File: config.mk
export PLATFORM = ihp-sg13g2
export DESIGN_NAME = sgd_sequencer_flat
export DESIGN_NICKNAME = d
export VERILOG_FILES = /design/src/rtl/sgd_seq_pkg.sv /design/src/rtl/sgd_sequencer_if.sv /design/src/rtl/sgd_seq_cnt.sv /design/src/rtl/sgd_sequencer.sv /design/src/flat_wrapper.sv
export SDC_FILE = /design/constraint.sdc
export NUM_CORES = 1
export LEC_CHECK = 0
export ABC_AREA = 1
export CORE_MARGIN = 22
export CORE_UTILIZATION = 63
export DETAILED_ROUTE_END_ITERATION = 6
export DONT_BUFFER_PORTS = 1
export HOLD_SLACK_MARGIN = 0.1
export PLACE_DENSITY = 0.84
export SYNTH_ARGS = -nofsm -noshare
export SYNTH_HDL_FRONTEND = slang
export SYNTH_SLANG_ARGS = --single-unit
File: constraint.sdc
create_clock -name clk -period 2.7 [get_ports clk]
set_input_delay 0.27 -clock clk [delete_from_list [all_inputs] [get_ports clk]]
set_output_delay 0.27 -clock clk [all_outputs]
set_load 0.01 [all_outputs]
File: src/rtl/sgd_seq_pkg.sv
// Shared types and constants for the SGD training sequencer.
package sgd_seq_pkg;

  // Default datapath latency from the last osip input to a valid gradient at op_sgd.
  localparam int unsigned PIPE_LAT_DEF = 2;

  typedef enum logic [2:0] {
    StIdle,
    StDot,
    StDrain,
    StUpdate,
    StNext,
    StDone
  } seq_state_e;

  // Index width for a SIZE-entry vector; never narrower than one bit.
  function automatic int unsigned idx_w(int unsigned size);
    return (size > 1) ? $clog2(size) : 1;
  endfunction

endpackage

File: src/rtl/sgd_sequencer_if.sv
// Control/status bundle between the SGD sequencer and its host/datapath.
// Optional perf counters appear when SGD_SEQ_PERF_EN is defined.
interface sgd_sequencer_if
  import sgd_seq_pkg::*;
#(
  parameter int unsigned SIZE     = 16,
  parameter int unsigned SAMPLE_W = 16,
  parameter int unsigned EPOCH_W  = 8
);

  localparam int unsigned IDX_W = idx_w(SIZE);

  logic                start;
  logic [SAMPLE_W-1:0] num_samples;
  logic [EPOCH_W-1:0]  num_epochs;
  logic                mem_ready;
  logic                busy;
  logic                done;
  logic [SAMPLE_W-1:0] sample_idx;
  logic [IDX_W-1:0]    elem_idx;
  logic                rd_en;
  logic                acc_clr;
  logic                grad_latch;
  logic                w_wr_en;
`ifdef SGD_SEQ_PERF_EN
  logic [31:0]         cycle_cnt;
  logic [31:0]         stall_cnt;

  modport master (
    output start, num_samples, num_epochs, mem_ready,
    input  busy, done, sample_idx, elem_idx, rd_en, acc_clr, grad_latch, w_wr_en,
    input  cycle_cnt, stall_cnt
  );

  modport slave (
    input  start, num_samples, num_epochs, mem_ready,
    output busy, done, sample_idx, elem_idx, rd_en, acc_clr, grad_latch, w_wr_en,
    output cycle_cnt, stall_cnt
  );
`else
  modport master (
    output start, num_samples, num_epochs, mem_ready,
    input  busy, done, sample_idx, elem_idx, rd_en, acc_clr, grad_latch, w_wr_en
  );

  modport slave (
    input  start, num_samples, num_epochs, mem_ready,
    output busy, done, sample_idx, elem_idx, rd_en, acc_clr, grad_latch, w_wr_en
  );
`endif

endinterface

File: src/rtl/sgd_seq_cnt.sv
// Wrap counter: counts 0..max on en, wraps to 0 after max; clr has priority.
module sgd_seq_cnt #(
  parameter int unsigned W = 4
) (
  input  logic         clk,
  input  logic         rst,
  input  logic         en,
  input  logic         clr,
  input  logic [W-1:0] max,
  output logic [W-1:0] cnt,
  output logic         last
);

  logic [W-1:0] cnt_q;

  // Count register with synchronous clear and wrap at max.
  always_ff @(posedge clk or posedge rst) begin
    if (rst) begin
      cnt_q <= '0;
    end else if (clr) begin
      cnt_q <= '0;
    end else if (en) begin
      cnt_q <= last ? '0 : cnt_q + 1'b1;
    end
  end

  assign cnt  = cnt_q;
  assign last = (cnt_q == max);

endmodule

File: src/rtl/sgd_sequencer.sv
// SGD training-run sequencer: per sample streams SIZE dot-product reads, drains the
// datapath pipeline, then streams SIZE weight write-backs; repeats over samples/epochs.
// Define SGD_SEQ_PERF_EN to add the cycle_cnt/stall_cnt performance counters.
module sgd_sequencer
  import sgd_seq_pkg::*;
#(
  parameter int unsigned SIZE     = 16,
  parameter int unsigned PIPE_LAT = PIPE_LAT_DEF,
  parameter int unsigned SAMPLE_W = 16,
  parameter int unsigned EPOCH_W  = 8
) (
  input logic             clk,
  input logic             rst,
  sgd_sequencer_if.slave  bus
);

  localparam int unsigned IDX_W = idx_w(SIZE);
  localparam int unsigned DRN_W = idx_w(PIPE_LAT);

  localparam logic [IDX_W-1:0] ElemMax  = IDX_W'(SIZE - 1);
  localparam logic [DRN_W-1:0] DrainMax = DRN_W'(PIPE_LAT - 1);

  seq_state_e state_q, state_d;

  logic [SAMPLE_W-1:0] num_samples_q;
  logic [EPOCH_W-1:0]  num_epochs_q;

  logic                accept;
  logic                busy;
  logic                rd_en;
  logic                wr_en;
  logic [IDX_W-1:0]    elem_cnt;
  logic                elem_last;
  logic [DRN_W-1:0]    drain_cnt;
  logic                drain_last;
  logic [SAMPLE_W-1:0] sample_cnt;
  logic                sample_last;
  logic [EPOCH_W-1:0]  epoch_cnt;
  logic                epoch_last;
  logic                unused_cnt;

  assign accept = (state_q == StIdle) && bus.start;
  assign busy   = (state_q != StIdle);
  // Strobes are decoded from registered state; mem_ready gates them in the same cycle so a
  // low ready stalls the stream without losing an element.
  assign rd_en  = (state_q == StDot) && bus.mem_ready;
  assign wr_en  = (state_q == StUpdate) && bus.mem_ready;

  // Element index shared by the read and write-back streams.
  sgd_seq_cnt #(.W(IDX_W)) u_elem_cnt (
    .clk  (clk),
    .rst  (rst),
    .en   (rd_en | wr_en),
    .clr  (accept),
    .max  (ElemMax),
    .cnt  (elem_cnt),
    .last (elem_last)
  );

  sgd_seq_cnt #(.W(DRN_W)) u_drain_cnt (
    .clk  (clk),
    .rst  (rst),
    .en   (state_q == StDrain),
    .clr  (accept),
    .max  (DrainMax),
    .cnt  (drain_cnt),
    .last (drain_last)
  );

  sgd_seq_cnt #(.W(SAMPLE_W)) u_sample_cnt (
    .clk  (clk),
    .rst  (rst),
    .en   (state_q == StNext),
    .clr  (accept),
    .max  (num_samples_q - SAMPLE_W'(1)),
    .cnt  (sample_cnt),
    .last (sample_last)
  );

  sgd_seq_cnt #(.W(EPOCH_W)) u_epoch_cnt (
    .clk  (clk),
    .rst  (rst),
    .en   ((state_q == StNext) && sample_last),
    .clr  (accept),
    .max  (num_epochs_q - EPOCH_W'(1)),
    .cnt  (epoch_cnt),
    .last (epoch_last)
  );

  // Only the wrap flags of the drain and epoch counters are needed.
  assign unused_cnt = ^{drain_cnt, epoch_cnt};

  // State register.
  always_ff @(posedge clk or posedge rst) begin
    if (rst) begin
      state_q <= StIdle;
    end else begin
      state_q <= state_d;
    end
  end

  // Run parameters are captured once; later changes on the inputs are ignored.
  always_ff @(posedge clk or posedge rst) begin
    if (rst) begin
      num_samples_q <= '0;
      num_epochs_q  <= '0;
    end else if (accept) begin
      num_samples_q <= bus.num_samples;
      num_epochs_q  <= bus.num_epochs;
    end
  end

  // Next-state decode.
  always_comb begin
    state_d = state_q;
    unique case (state_q)
      StIdle: begin
        if (bus.start) begin
          if ((bus.num_samples == '0) || (bus.num_epochs == '0)) begin
            state_d = StDone;
          end else begin
            state_d = StDot;
          end
        end
      end
      StDot:    if (rd_en && elem_last) state_d = StDrain;
      StDrain:  if (drain_last) state_d = StUpdate;
      StUpdate: if (wr_en && elem_last) state_d = StNext;
      StNext:   state_d = (sample_last && epoch_last) ? StDone : StDot;
      StDone:   state_d = StIdle;
      default:  state_d = StIdle;
    endcase
  end

  assign bus.busy       = busy;
  assign bus.done       = (state_q == StDone);
  assign bus.sample_idx = sample_cnt;
  assign bus.elem_idx   = elem_cnt;
  assign bus.rd_en      = rd_en;
  assign bus.acc_clr    = rd_en && (elem_cnt == '0);
  assign bus.grad_latch = (state_q == StDrain) && drain_last;
  assign bus.w_wr_en    = wr_en;

`ifdef SGD_SEQ_PERF_EN
  logic [31:0] cycle_cnt_q;
  logic [31:0] stall_cnt_q;
  logic        stalled;

  assign stalled = ((state_q == StDot) || (state_q == StUpdate)) && !bus.mem_ready;

  // Saturating busy-cycle and stall-cycle counters, cleared when a run is accepted.
  always_ff @(posedge clk or posedge rst) begin
    if (rst) begin
      cycle_cnt_q <= '0;
      stall_cnt_q <= '0;
    end else if (accept) begin
      cycle_cnt_q <= '0;
      stall_cnt_q <= '0;
    end else begin
      if (busy && (cycle_cnt_q != '1)) cycle_cnt_q <= cycle_cnt_q + 32'd1;
      if (stalled && (stall_cnt_q != '1)) stall_cnt_q <= stall_cnt_q + 32'd1;
    end
  end

  assign bus.cycle_cnt = cycle_cnt_q;
  assign bus.stall_cnt = stall_cnt_q;
`endif

endmodule

File: src/flat_wrapper.sv
// flat-port wrapper written by rule: the top's interface ports become plain ports
module sgd_sequencer_flat import sgd_seq_pkg::*;
#(
  parameter int unsigned SIZE     = 16,
  parameter int unsigned PIPE_LAT = PIPE_LAT_DEF,
  parameter int unsigned SAMPLE_W = 16,
  parameter int unsigned EPOCH_W  = 8
)
  (clk, rst, bus_start, bus_num_samples, bus_num_epochs, bus_mem_ready, bus_busy, bus_done, bus_sample_idx, bus_elem_idx, bus_rd_en, bus_acc_clr, bus_grad_latch, bus_w_wr_en);
  sgd_sequencer_if #(.SIZE(SIZE), .SAMPLE_W(SAMPLE_W), .EPOCH_W(EPOCH_W)) bus_i ();
  input logic clk;
  input logic rst;
  input wire logic [$bits(bus_i.start)-1:0] bus_start;
  input wire logic [$bits(bus_i.num_samples)-1:0] bus_num_samples;
  input wire logic [$bits(bus_i.num_epochs)-1:0] bus_num_epochs;
  input wire logic [$bits(bus_i.mem_ready)-1:0] bus_mem_ready;
  output wire logic [$bits(bus_i.busy)-1:0] bus_busy;
  output wire logic [$bits(bus_i.done)-1:0] bus_done;
  output wire logic [$bits(bus_i.sample_idx)-1:0] bus_sample_idx;
  output wire logic [$bits(bus_i.elem_idx)-1:0] bus_elem_idx;
  output wire logic [$bits(bus_i.rd_en)-1:0] bus_rd_en;
  output wire logic [$bits(bus_i.acc_clr)-1:0] bus_acc_clr;
  output wire logic [$bits(bus_i.grad_latch)-1:0] bus_grad_latch;
  output wire logic [$bits(bus_i.w_wr_en)-1:0] bus_w_wr_en;
  assign bus_i.start = bus_start;
  assign bus_i.num_samples = bus_num_samples;
  assign bus_i.num_epochs = bus_num_epochs;
  assign bus_i.mem_ready = bus_mem_ready;
  assign bus_busy = bus_i.busy;
  assign bus_done = bus_i.done;
  assign bus_sample_idx = bus_i.sample_idx;
  assign bus_elem_idx = bus_i.elem_idx;
  assign bus_rd_en = bus_i.rd_en;
  assign bus_acc_clr = bus_i.acc_clr;
  assign bus_grad_latch = bus_i.grad_latch;
  assign bus_w_wr_en = bus_i.w_wr_en;
  sgd_sequencer #(.SIZE(SIZE), .PIPE_LAT(PIPE_LAT), .SAMPLE_W(SAMPLE_W), .EPOCH_W(EPOCH_W)) u_core (.clk(clk), .rst(rst), .bus(bus_i));
endmodule
==> results of run 1 <==
-- stage by stage --
step | utilization | hold slack, ns | setup slack, ns
final | 0.669 | 0.133 | 0.360
after floorplan | - | 0.287 | 0.780
after CTS | 0.669 | 0.122 | 0.364
after detailed placement | 0.655 | 0.308 | 0.373
after global placement | 0.655 | 0.303 | 0.524
after global routing | 0.669 | 0.109 | 0.108
-- final cells by class --
cell class              instances  area share
clock buffers                   9      0.0214
inverters                      44      0.0396
multi-input cells             300       0.468
flip-flops and latches         56       0.450
repair buffers                 18      0.0217
-- cells in the final DEF, fill, tap and decap left out --
| cell type | count |
|---|---|
| buf_2 | 1 |
| nand2_1 | 92 |
| buf_4 | 9 |
| nand4_1 | 4 |
| xor2_1 | 5 |
| mux2_2 | 1 |
| mux2_1 | 11 |
| and2_1 | 3 |
| a221oi_1 | 1 |
| a21o_1 | 1 |
| nand2_2 | 3 |
| inv_1 | 43 |
| a21oi_2 | 1 |
| nor3_2 | 2 |
| a21oi_1 | 8 |
| inv_2 | 1 |
| nor3_1 | 16 |
| buf_1 | 17 |
| nand2b_1 | 8 |
| nor2b_1 | 5 |
| o21ai_1 | 37 |
| nor2_1 | 38 |
| nor4_1 | 8 |
| dfrbpq_1 | 56 |
| nand3_1 | 23 |
| xnor2_1 | 31 |
| nor2_2 | 2 |
-- layer usage --
layer	vias up	global-route usage	routed length [um]
Metal1	1406	-	-
Metal2	1222	0.202	5630
Metal3	75	0.110	4550
Metal4	0	0.00215	467
Metal5	-	0	0
-- power breakdown --
| group | total [uW] | internal, uW | switching [uW] |
|---|---|---|---|
| Combinational | 892 | 399 | 493 |
| Clock | 288 | 123 | 164 |
| Sequential | 1850 | 1600 | 255 |
| Total | 3030 | 2120 | 912 |
-- synthesized netlist by cell type --
library cell	instances
nand4_1	4
nor3_1	16
and2_1	3
o21ai_1	37
nand2_1	92
nor3_2	2
a21oi_1	8
nand2_2	3
nor2_2	2
nor2_1	38
dfrbpq_1	56
a221oi_1	1
inv_1	43
buf_1	5
xnor2_1	31
mux2_2	1
mux2_1	11
xor2_1	5
nor4_1	8
inv_2	1
a21oi_2	1
buf_2	1
nor2b_1	5
a21o_1	1
nand3_1	23
nand2b_1	8
-- flip-flops by register name, indices dropped and copies added (netlist names) --
register                 flops
u_core.num_epochs_q          8
u_core.num_samples_q        16
u_core.state_q               3
u_core.u_drain_cnt.cnt       1
u_core.u_elem_cnt.cnt        4
u_core.u_epoch_cnt.cnt       8
u_core.u_sample_cnt.cnt     16
-- critical path, stage by stage (launching register included) --
cell and delay [ns]:
dfrbpq_1 0.22, nor2_2 0.09, nand3_1 0.17, nor3_2 0.14, nand3_1 0.24, nor3_2 0.16, nand3_1 0.21, nor2_2 0.12
xnor2_1 0.13, nor2_1 0.05, nor2_1 0.07, nand3_1 0.17, nand2_2 0.15, buf_1 0.21, o21ai_1 0.09
-- how the worst min path moves through the flow --
stage | endpoint | cells past startpoint
after floorplan | u_core.u_epoch_cnt.cnt[5]$_DFFE_PP0P_ | 2
after global placement | u_core.num_samples_q[11]$_DFFE_PP0P_ | 2
after detailed placement | u_core.num_samples_q[11]$_DFFE_PP0P_ | 2
after CTS | u_core.num_samples_q[11]$_DFFE_PP0P_ | 2
after global routing | u_core.num_epochs_q[6]$_DFFE_PP0P_ | 2
final | u_core.num_samples_q[11]$_DFFE_PP0P_ | 2
-- kinds of logic (layout without fill, tap and decap cells) --
family	Yosys count	after routing	synth area share
DFF	56	56	0.466
and+or+nand+nor	204	204	0.282
buffers and inverters	50	71	0.0487
AOI/OAI and AO/OA	48	48	0.0765
xor gates and xnor gates	36	36	0.0888
muxes	12	12	0.0373
==> metrics.txt, run 1 <==
Worst EP required=2.81 ns; Starting Density=0.645; drt first pass iters=4; Worst VDD drop=5.78 mV; Seq cells post-synth=56; crit path DAT=2.45 ns; synth warn=1; n_diodes=0; CTS Buf Count=9; aggregate negative setup slack=0 ns; path type of the worst setup path=reg2reg; Fin. Hold Viols=0; GPL Wtd Cong=0.551; wire per inst=24.9 um; Seq/Total Area, Yosys=0.466; Worst slew margin=0.872; Leak Pwr=0.214 uW; syn_nets=between 400 and 500; largest net degree at the start of global routing=9; DR vias=about 2700; DIE AREA=0.0198 mm^2; die height=141 um; clock-pin slew on the worst setup and hold paths=about 0.05 ns; Slew @ Worst Pin=0.321 ns; DR vias/cell=between 6 and 7; DR iter-0 viols=around 230; placed insts=between 400 and 500; proportion of layout cells with a drive suffix above 1=0.0468; initial antenna violation count=0; Tap Count=0; Fillers=between 400 and 500; DRC errors left=0; Worst R2R Path Depth=14; Post-Layout Cell Count=427; total clock sinks=56; Final Setup Violations=0; IO Port Bufs=0; Std-Cell Rows=25; CTS root buf=buf_4; clock tree buffer depth=2; first-pass GRT wire length=16600 um; RSZ-0062 raised after global routing=false; total wire length=10700 um; htree depth=3; max-fanout violation count=0; Clk Latency, worst-skew pair=0.23 ns; Clock Skew=0.00573 ns; syn avg cell area=14.5 um^2; total chip power=3030 uW; Reg2Reg Launch Point=u_core.num_samples_q[0]$_DFFE_PP0P_; Power Dens Cells=a little under 500 mW/mm^2; R2R Path End=u_core.u_sample_cnt.cnt[5]$_DFFE_PP0P_; fin crit period=2.34 ns; fmax=roughly 0.43 GHz; total setup buffers inserted after CTS=0; cts hold-fix bufs=0; # nets final=457; Chip Width=141 um; post_cts resized=0; synth top area cells=dfrbpq_1, nand2_1, xnor2_1, o21ai_1, nor2_1; CP Capture Type=flop; antenna viol nets, final=0; hold path start=bus_num_samples[11]; vias in the first global route=roughly 2600; core footprint=0.00912 mm^2; HPWL Detailed=8710 um; Gate Count Post-Synth=roughly 400; synthesized cell area=0.00588 mm^2; Total Routing Usage GR=0.0753; distinct cell type count after synthesis=26; outcome=complete, no violations; Worst R2R Setup Slack=0.36 ns; CP max FO=8; CTS tree=done; fin area=0.00610 mm^2; Setup crit start=u_core.num_samples_q[0]$_DFFE_PP0P_; period utilisation layout=0.867; dpl cell area=slightly below 0.006 mm^2; top-area cell type share of the netlist area=0.466; Synth-to-Final Area Change=3.70%; grt total ovfl=0; worst setup path end=u_core.u_sample_cnt.cnt[5]$_DFFE_PP0P_; max-cap viol count=0; startpoint types=flop; Multi-input gate area=0.00285 mm^2; worst min path class=in2reg; Slew Viols, Final=0; io pins=54; register area=0.00274 mm^2; dominant cell type by area after synthesis=dfrbpq_1
Note: power is estimated with default switching activity, not from simulation.
==> run 2, diff against run 1 <==
- CELL_PAD_IN_SITES_DETAIL_PLACEMENT: unset -> 2
- CELL_PAD_IN_SITES_GLOBAL_PLACEMENT: unset -> 2
- CORE_UTILIZATION: 63 -> 40
- RECOVER_POWER: unset -> 25
==> metrics.txt, run 2 (synthesis results as in run 1) <==
outcome=complete, no violations; Slew Viols, Final=0 (unchanged); most common cell after layout, fill and taps aside=nand2_1; largest net degree at the start of global routing=9 (unchanged); most frequent cells in the layout=nand2_1, dfrbpq_1, inv_1, nor2_1, o21ai_1; total clock sinks=56 (unchanged); Metal3 WL=5320 um (+17%); fmax=0.417 GHz (-2.4%); wire per inst=29.1 um (+17%); clock tree buffer depth=2 (unchanged); post_cts resized=0 (unchanged); Chip Width=165 um (+18%); first-pass GRT wire length=19400 um (+17%); fin crit period=2.40 ns (+0.0571 ns); DR iter-0 viols=105 (-54%); Clk Latency, worst-skew pair=0.23 ns (about the same); DR top layer=Metal4; Metal2 WL=7040 um (+25%); CP max FO=8 (unchanged); period utilisation layout=0.888 (+0.0211); cts hold-fix bufs=0 (unchanged); Final Core Density=0.432 (-0.237); vias in the first global route=2867 (+12%); proportion of layout cells with a drive suffix above 1=0.0465 (-0.000327); Std-Cell Rows=31 (+24%); aggregate negative setup slack=0 ns (unchanged); crit path DAT=2.51 ns (+0.06 ns); Starting Density=0.415 (-0.230); path type of the worst setup path=reg2reg; Metal4 WL=155 um (-67%); initial antenna violation count=0 (unchanged); DIE AREA=0.0273 mm^2 (+38%); n_diodes=0 (unchanged); CTS root buf=buf_4; clock-pin slew on the worst setup and hold paths=0.05 ns (about the same); GPL Wtd Cong=0.523 (-5.0%); CP Capture Type=flop; RSZ-0062 raised after global routing=false; CTS Buf Count=9 (unchanged); Worst VDD drop=4.48 mV (-22%); DR vias/cell=6.09 (-3.8%); Worst R2R Setup Slack=0.30 ns (-0.06 ns); worst setup path end=u_core.u_sample_cnt.cnt[12]$_DFFE_PP0P_; antenna viol nets, final=0 (unchanged); worst min path class=in2reg; Worst R2R Path Depth=16 (+2); HPWL Detailed=10200 um (+17%); DR vias=2619 (-3.1%); io pins=54 (unchanged); drt first pass iters=4 (unchanged); CTS tree=done; Worst EP required=2.81 ns (about the same); die height=165 um (+18%); IO Port Bufs=0 (unchanged); DRC errors left=0 (unchanged); Power Dens Cells=501 mW/mm^2 (+0.78%); htree depth=3 (unchanged); max-cap viol count=0 (unchanged); Reg2Reg Launch Point=u_core.num_samples_q[0]$_DFFE_PP0P_; Synth-to-Final Area Change=4.16%; Total Routing Usage GR=0.0643 (-0.0111); Clock Skew=0.00503 ns (-0.000698 ns); Leak Pwr=0.508 uW (+140%); # nets final=460 (+0.66%); Slew @ Worst Pin=0.264 ns (-0.0567 ns); max-fanout violation count=0 (unchanged); R2R Path End=u_core.u_sample_cnt.cnt[12]$_DFFE_PP0P_; Tap Count=0 (unchanged); Setup crit start=u_core.num_samples_q[0]$_DFFE_PP0P_; Fin. Hold Viols=0 (unchanged); total wire length=12500 um (+17%); Worst slew margin=0.895 (+0.0226); Final Setup Violations=0 (unchanged); grt total ovfl=0 (unchanged); core footprint=0.0142 mm^2 (+55%); startpoint types=flop
[run 2: worst min-delay path by stage]
stage | startpoint | endpoint | slack, ns | cells past startpoint
6_report | bus_num_samples[5] | u_core.num_samples_q[5]$_DFFE_PP0P_ | 0.13 | 2
5_1_grt | bus_num_samples[5] | u_core.num_samples_q[5]$_DFFE_PP0P_ | 0.11 | 2
4_1_cts | bus_num_epochs[0] | u_core.num_epochs_q[0]$_DFFE_PP0P_ | 0.12 | 2
3_5_place_dp | u_core.num_samples_q[11]$_DFFE_PP0P_ | u_core.num_samples_q[11]$_DFFE_PP0P_ | 0.32 | 2
3_3_place_gp | u_core.num_epochs_q[6]$_DFFE_PP0P_ | u_core.num_epochs_q[6]$_DFFE_PP0P_ | 0.31 | 2
2_1_floorplan | u_core.u_epoch_cnt.cnt[5]$_DFFE_PP0P_ | u_core.u_epoch_cnt.cnt[5]$_DFFE_PP0P_ | 0.29 | 2
[run 2: per-layer routing]
layer | vias up | track usage
Metal1 | 1415 | -
Metal2 | 1174 | 0.166
Metal3 | 30 | 0.0992
Metal4 | 0 | 0
Metal5 | - | 0
[run 2: stage by stage]
step                      std cells  setup slack, ns  cell area, um^2  total power [uW]  hold WS, ns
after floorplan                 406            0.780             5880              2520        0.287
after global placement          419            0.445             5970              2740        0.311
after detailed placement        419            0.295             5970              2800        0.319
after CTS                       428            0.254             6110              3100        0.118
after global routing            430           0.0797             6130              3270        0.109
final                           430            0.303             6130              3070        0.135
[run 2: power by group]
group          internal (uW)  switching (uW)  total, uW
combinational            399             507        906
sequential              1590             264       1860
clock                    123             179        303
total                   2120             950       3070
[run 2: what timing repair did]
item                                    4_1_cts  5_1_grt
endpoints found under the hold margin         0        0
endpoints found under the setup margin        0        8
setup buffers                                 0        2
[run 2: cell type report]
class | instances | area [um^2]
multi-input combinational | 300 | 2850
clock buffer | 9 | 131
timing repair buffer | 21 | 160
sequential | 56 | 2740
fill | 976 | 8050
inverter | 44 | 241
[run 2: critical path, stage by stage, from the launching register on]
cell and delay [ns]:
dfrbpq_1 0.22, nor2_2 0.09, nand3_1 0.18, nor3_2 0.13, nand3_1 0.23, nor3_2 0.17
nand3_1 0.13, buf_4 0.11, nor2_2 0.08, nand2_1 0.10, a21oi_2 0.07, nand2_1 0.07
nand2_1 0.04, nand3_1 0.16, nand2_2 0.17, buf_1 0.22, o21ai_1 0.09
==> run 3, diff against run 2 <==
- SETUP_SLACK_MARGIN: unset -> 0.5
==> metrics.txt, run 3 (synthesis results as in run 1) <==
outcome=complete, no violations; total chip power=3140 uW (+2.4%); crit path DAT=2.27 ns (-0.24 ns); RSZ-0062 raised after global routing=true; Starting Density=0.415 (unchanged); CP max FO=6 (-2); proportion of layout cells with a drive suffix above 1=0.0787 (+0.0321); grt total ovfl=0 (unchanged); Hold Worst Slack=0.133 ns (-0.00151 ns); DR iter-0 viols=114 (+8.6%); total clock sinks=56 (unchanged); max-cap viol count=0 (unchanged); vias in the first global route=2891 (+0.84%); first-pass GRT wire length=19700 um (+1.3%); htree depth=3 (unchanged); aggregate negative setup slack=0 ns (unchanged); Worst EP required=2.81 ns (about the same); DIE AREA=0.0273 mm^2 (unchanged); worst min path class=in2reg; Worst VDD drop=9.11 mV (+100%); placed insts=419 (unchanged); largest net degree at the start of global routing=9 (unchanged); most common cell after layout, fill and taps aside=nand2_1; Final Setup Violations=0 (unchanged); CP Capture Type=flop; wire per inst=30.0 um (+3.1%); total wire length=13400 um (+6.7%); CTS Buf Count=9 (unchanged); Total Routing Usage GR=0.0650 (+0.000703); fin crit period=2.15 ns (-0.242 ns); period utilisation layout=0.798 (-0.0898); Chip Width=165 um (unchanged); CTS tree=done; Slew Viols, Final=0 (unchanged); Slew @ Worst Pin=0.266 ns (+0.00184 ns); DR vias=2721 (+3.9%); Crit path largest cell delay=0.20 ns (-0.03 ns); crit-path cells=nor2_2 > nand3_1 > nor3_2 > nand3_1 > buf_1 > nor2_1 > nand3_1 > nand2_1 > nand3_1 > nand2_1 > nand3_1 > nor2b_1 > nand3_1 > buf_2 > nand2_2 > buf_8 > o21ai_1; clock tree buffer depth=2 (unchanged); DR vias/cell=6.11 (+0.39%); cell repeated most along the worst path=nand3_1; Clock Skew=0.00420 ns (-0.000828 ns); initial antenna violation count=0 (unchanged); die height=165 um (unchanged); # nets final=475 (+3.3%); path type of the worst setup path=reg2reg; DRC errors left=0 (unchanged); max-fanout violation count=0 (unchanged); most frequent cells in the layout=nand2_1, dfrbpq_1, inv_1, nor2_1, o21ai_1; GPL Wtd Cong=0.523 (unchanged); CP max-delay cell=dfrbpq_2; Post-Layout Cell Count=445 (+3.5%); antenna viol nets, final=0 (unchanged); Tap Count=0 (unchanged); Fin. Hold Viols=0 (unchanged); startpoint types=flop; Worst R2R Setup Slack=0.55 ns (+0.24 ns); Worst slew margin=0.894 (about the same); CTS root buf=buf_4; clock-pin slew on the worst setup and hold paths=0.05 ns (about the same); n_diodes=0 (unchanged); io pins=54 (unchanged); fmax=0.464 GHz (+11%); Leak Pwr=0.499 uW (-1.8%); drt first pass iters=5 (+1); HPWL Detailed=10200 um (unchanged); Synth-to-Final Area Change=7.53%; Power Dens Cells=496 mW/mm^2 (-0.83%); Std-Cell Rows=31 (unchanged); IO Port Bufs=0 (unchanged); Clk Latency, worst-skew pair=0.24 ns (about the same); Fillers=969 (-0.72%); core footprint=0.0142 mm^2 (unchanged)
==> run 3: cell count changes in the layout (fill, tap and decap cells not counted) <==
cell,previous run,this run
buf_2,0,2
nor3_2,2,4
nor3_1,16,14
buf_1,20,30
dfrbpq_1,56,54
inv_2,1,3
nand2_2,3,6
inv_1,43,41
nor2_1,38,37
nand2_1,92,89
nor2_2,2,3
dfrbpq_2,0,2
buf_8,0,3
==> run 3: report_power, final <==
part / internal (uW) / switching (uW)
Combinational: 426 / 543
Sequential: 1600 / 269
Clock: 123 / 181
Total: 2150 / 992
==> run 3: path summary, 6_finish.rpt <==
check | from | to | cells past startpoint
max in group asynchronous | rst | u_core.u_drain_cnt.cnt$_DFFE_PP0P_ | 4
min | bus_num_samples[7] | u_core.num_samples_q[7]$_DFFE_PP0P_ | 2
max | u_core.num_samples_q[1]$_DFFE_PP0P_ | u_core.u_sample_cnt.cnt[2]$_DFFE_PP0P_ | 17
max reg2reg | u_core.num_samples_q[1]$_DFFE_PP0P_ | u_core.u_sample_cnt.cnt[2]$_DFFE_PP0P_ | 17
min reg2reg | u_core.u_epoch_cnt.cnt[7]$_DFFE_PP0P_ | u_core.u_epoch_cnt.cnt[7]$_DFFE_PP0P_ | 2
min in group asynchronous | rst | u_core.u_sample_cnt.cnt[4]$_DFFE_PP0P_ | 1
==> run 3: layout make-up <==
class                      instances  area [um^2]  share of cell area
inverter                          44          245              0.0387
clock buffer                       9          131              0.0207
sequential                        56         2750               0.434
timing repair buffer              36          321              0.0508
multi-input combinational        300         2880               0.456
==> run 3: worst max-delay path: cells and delay by family, from the launching register on <==
| family | cells | cell delay, ns |
|---|---|---|
| compound gates | 1 | 0.07 |
| buf+inv | 3 | 0.33 |
| flops | 1 | 0.20 |
| simple gates | 13 | 1.43 |
==> run 3: timing repair <==
| item | CTS | global route |
|---|---|---|
| pin swaps | 2 | 10 |
| cloned | 0 | 0 |
| gates resized for setup | 2 | 19 |
| setup buffers | 4 | 13 |
| setup endpoints to repair | 23 | 24 |
| hold buffers | 0 | 0 |
| endpoints found under the hold margin | 0 | 0 |
==> run 3: metal layers <==
layer	wire (um)	global-route usage
Metal2	7700	0.169
Metal3	5460	0.0993
Metal4	196	0
Metal5	0	0
==> run 3: metrics by stage <==
step	setup slack [ns]	cell area (um^2)	utilization
after floorplan	0.780	5880	-
after global placement	0.445	5970	0.422
after detailed placement	0.295	5970	0.422
after CTS	0.510	6140	0.433
after global routing	0.388	6330	0.446
final	0.545	6330	0.446
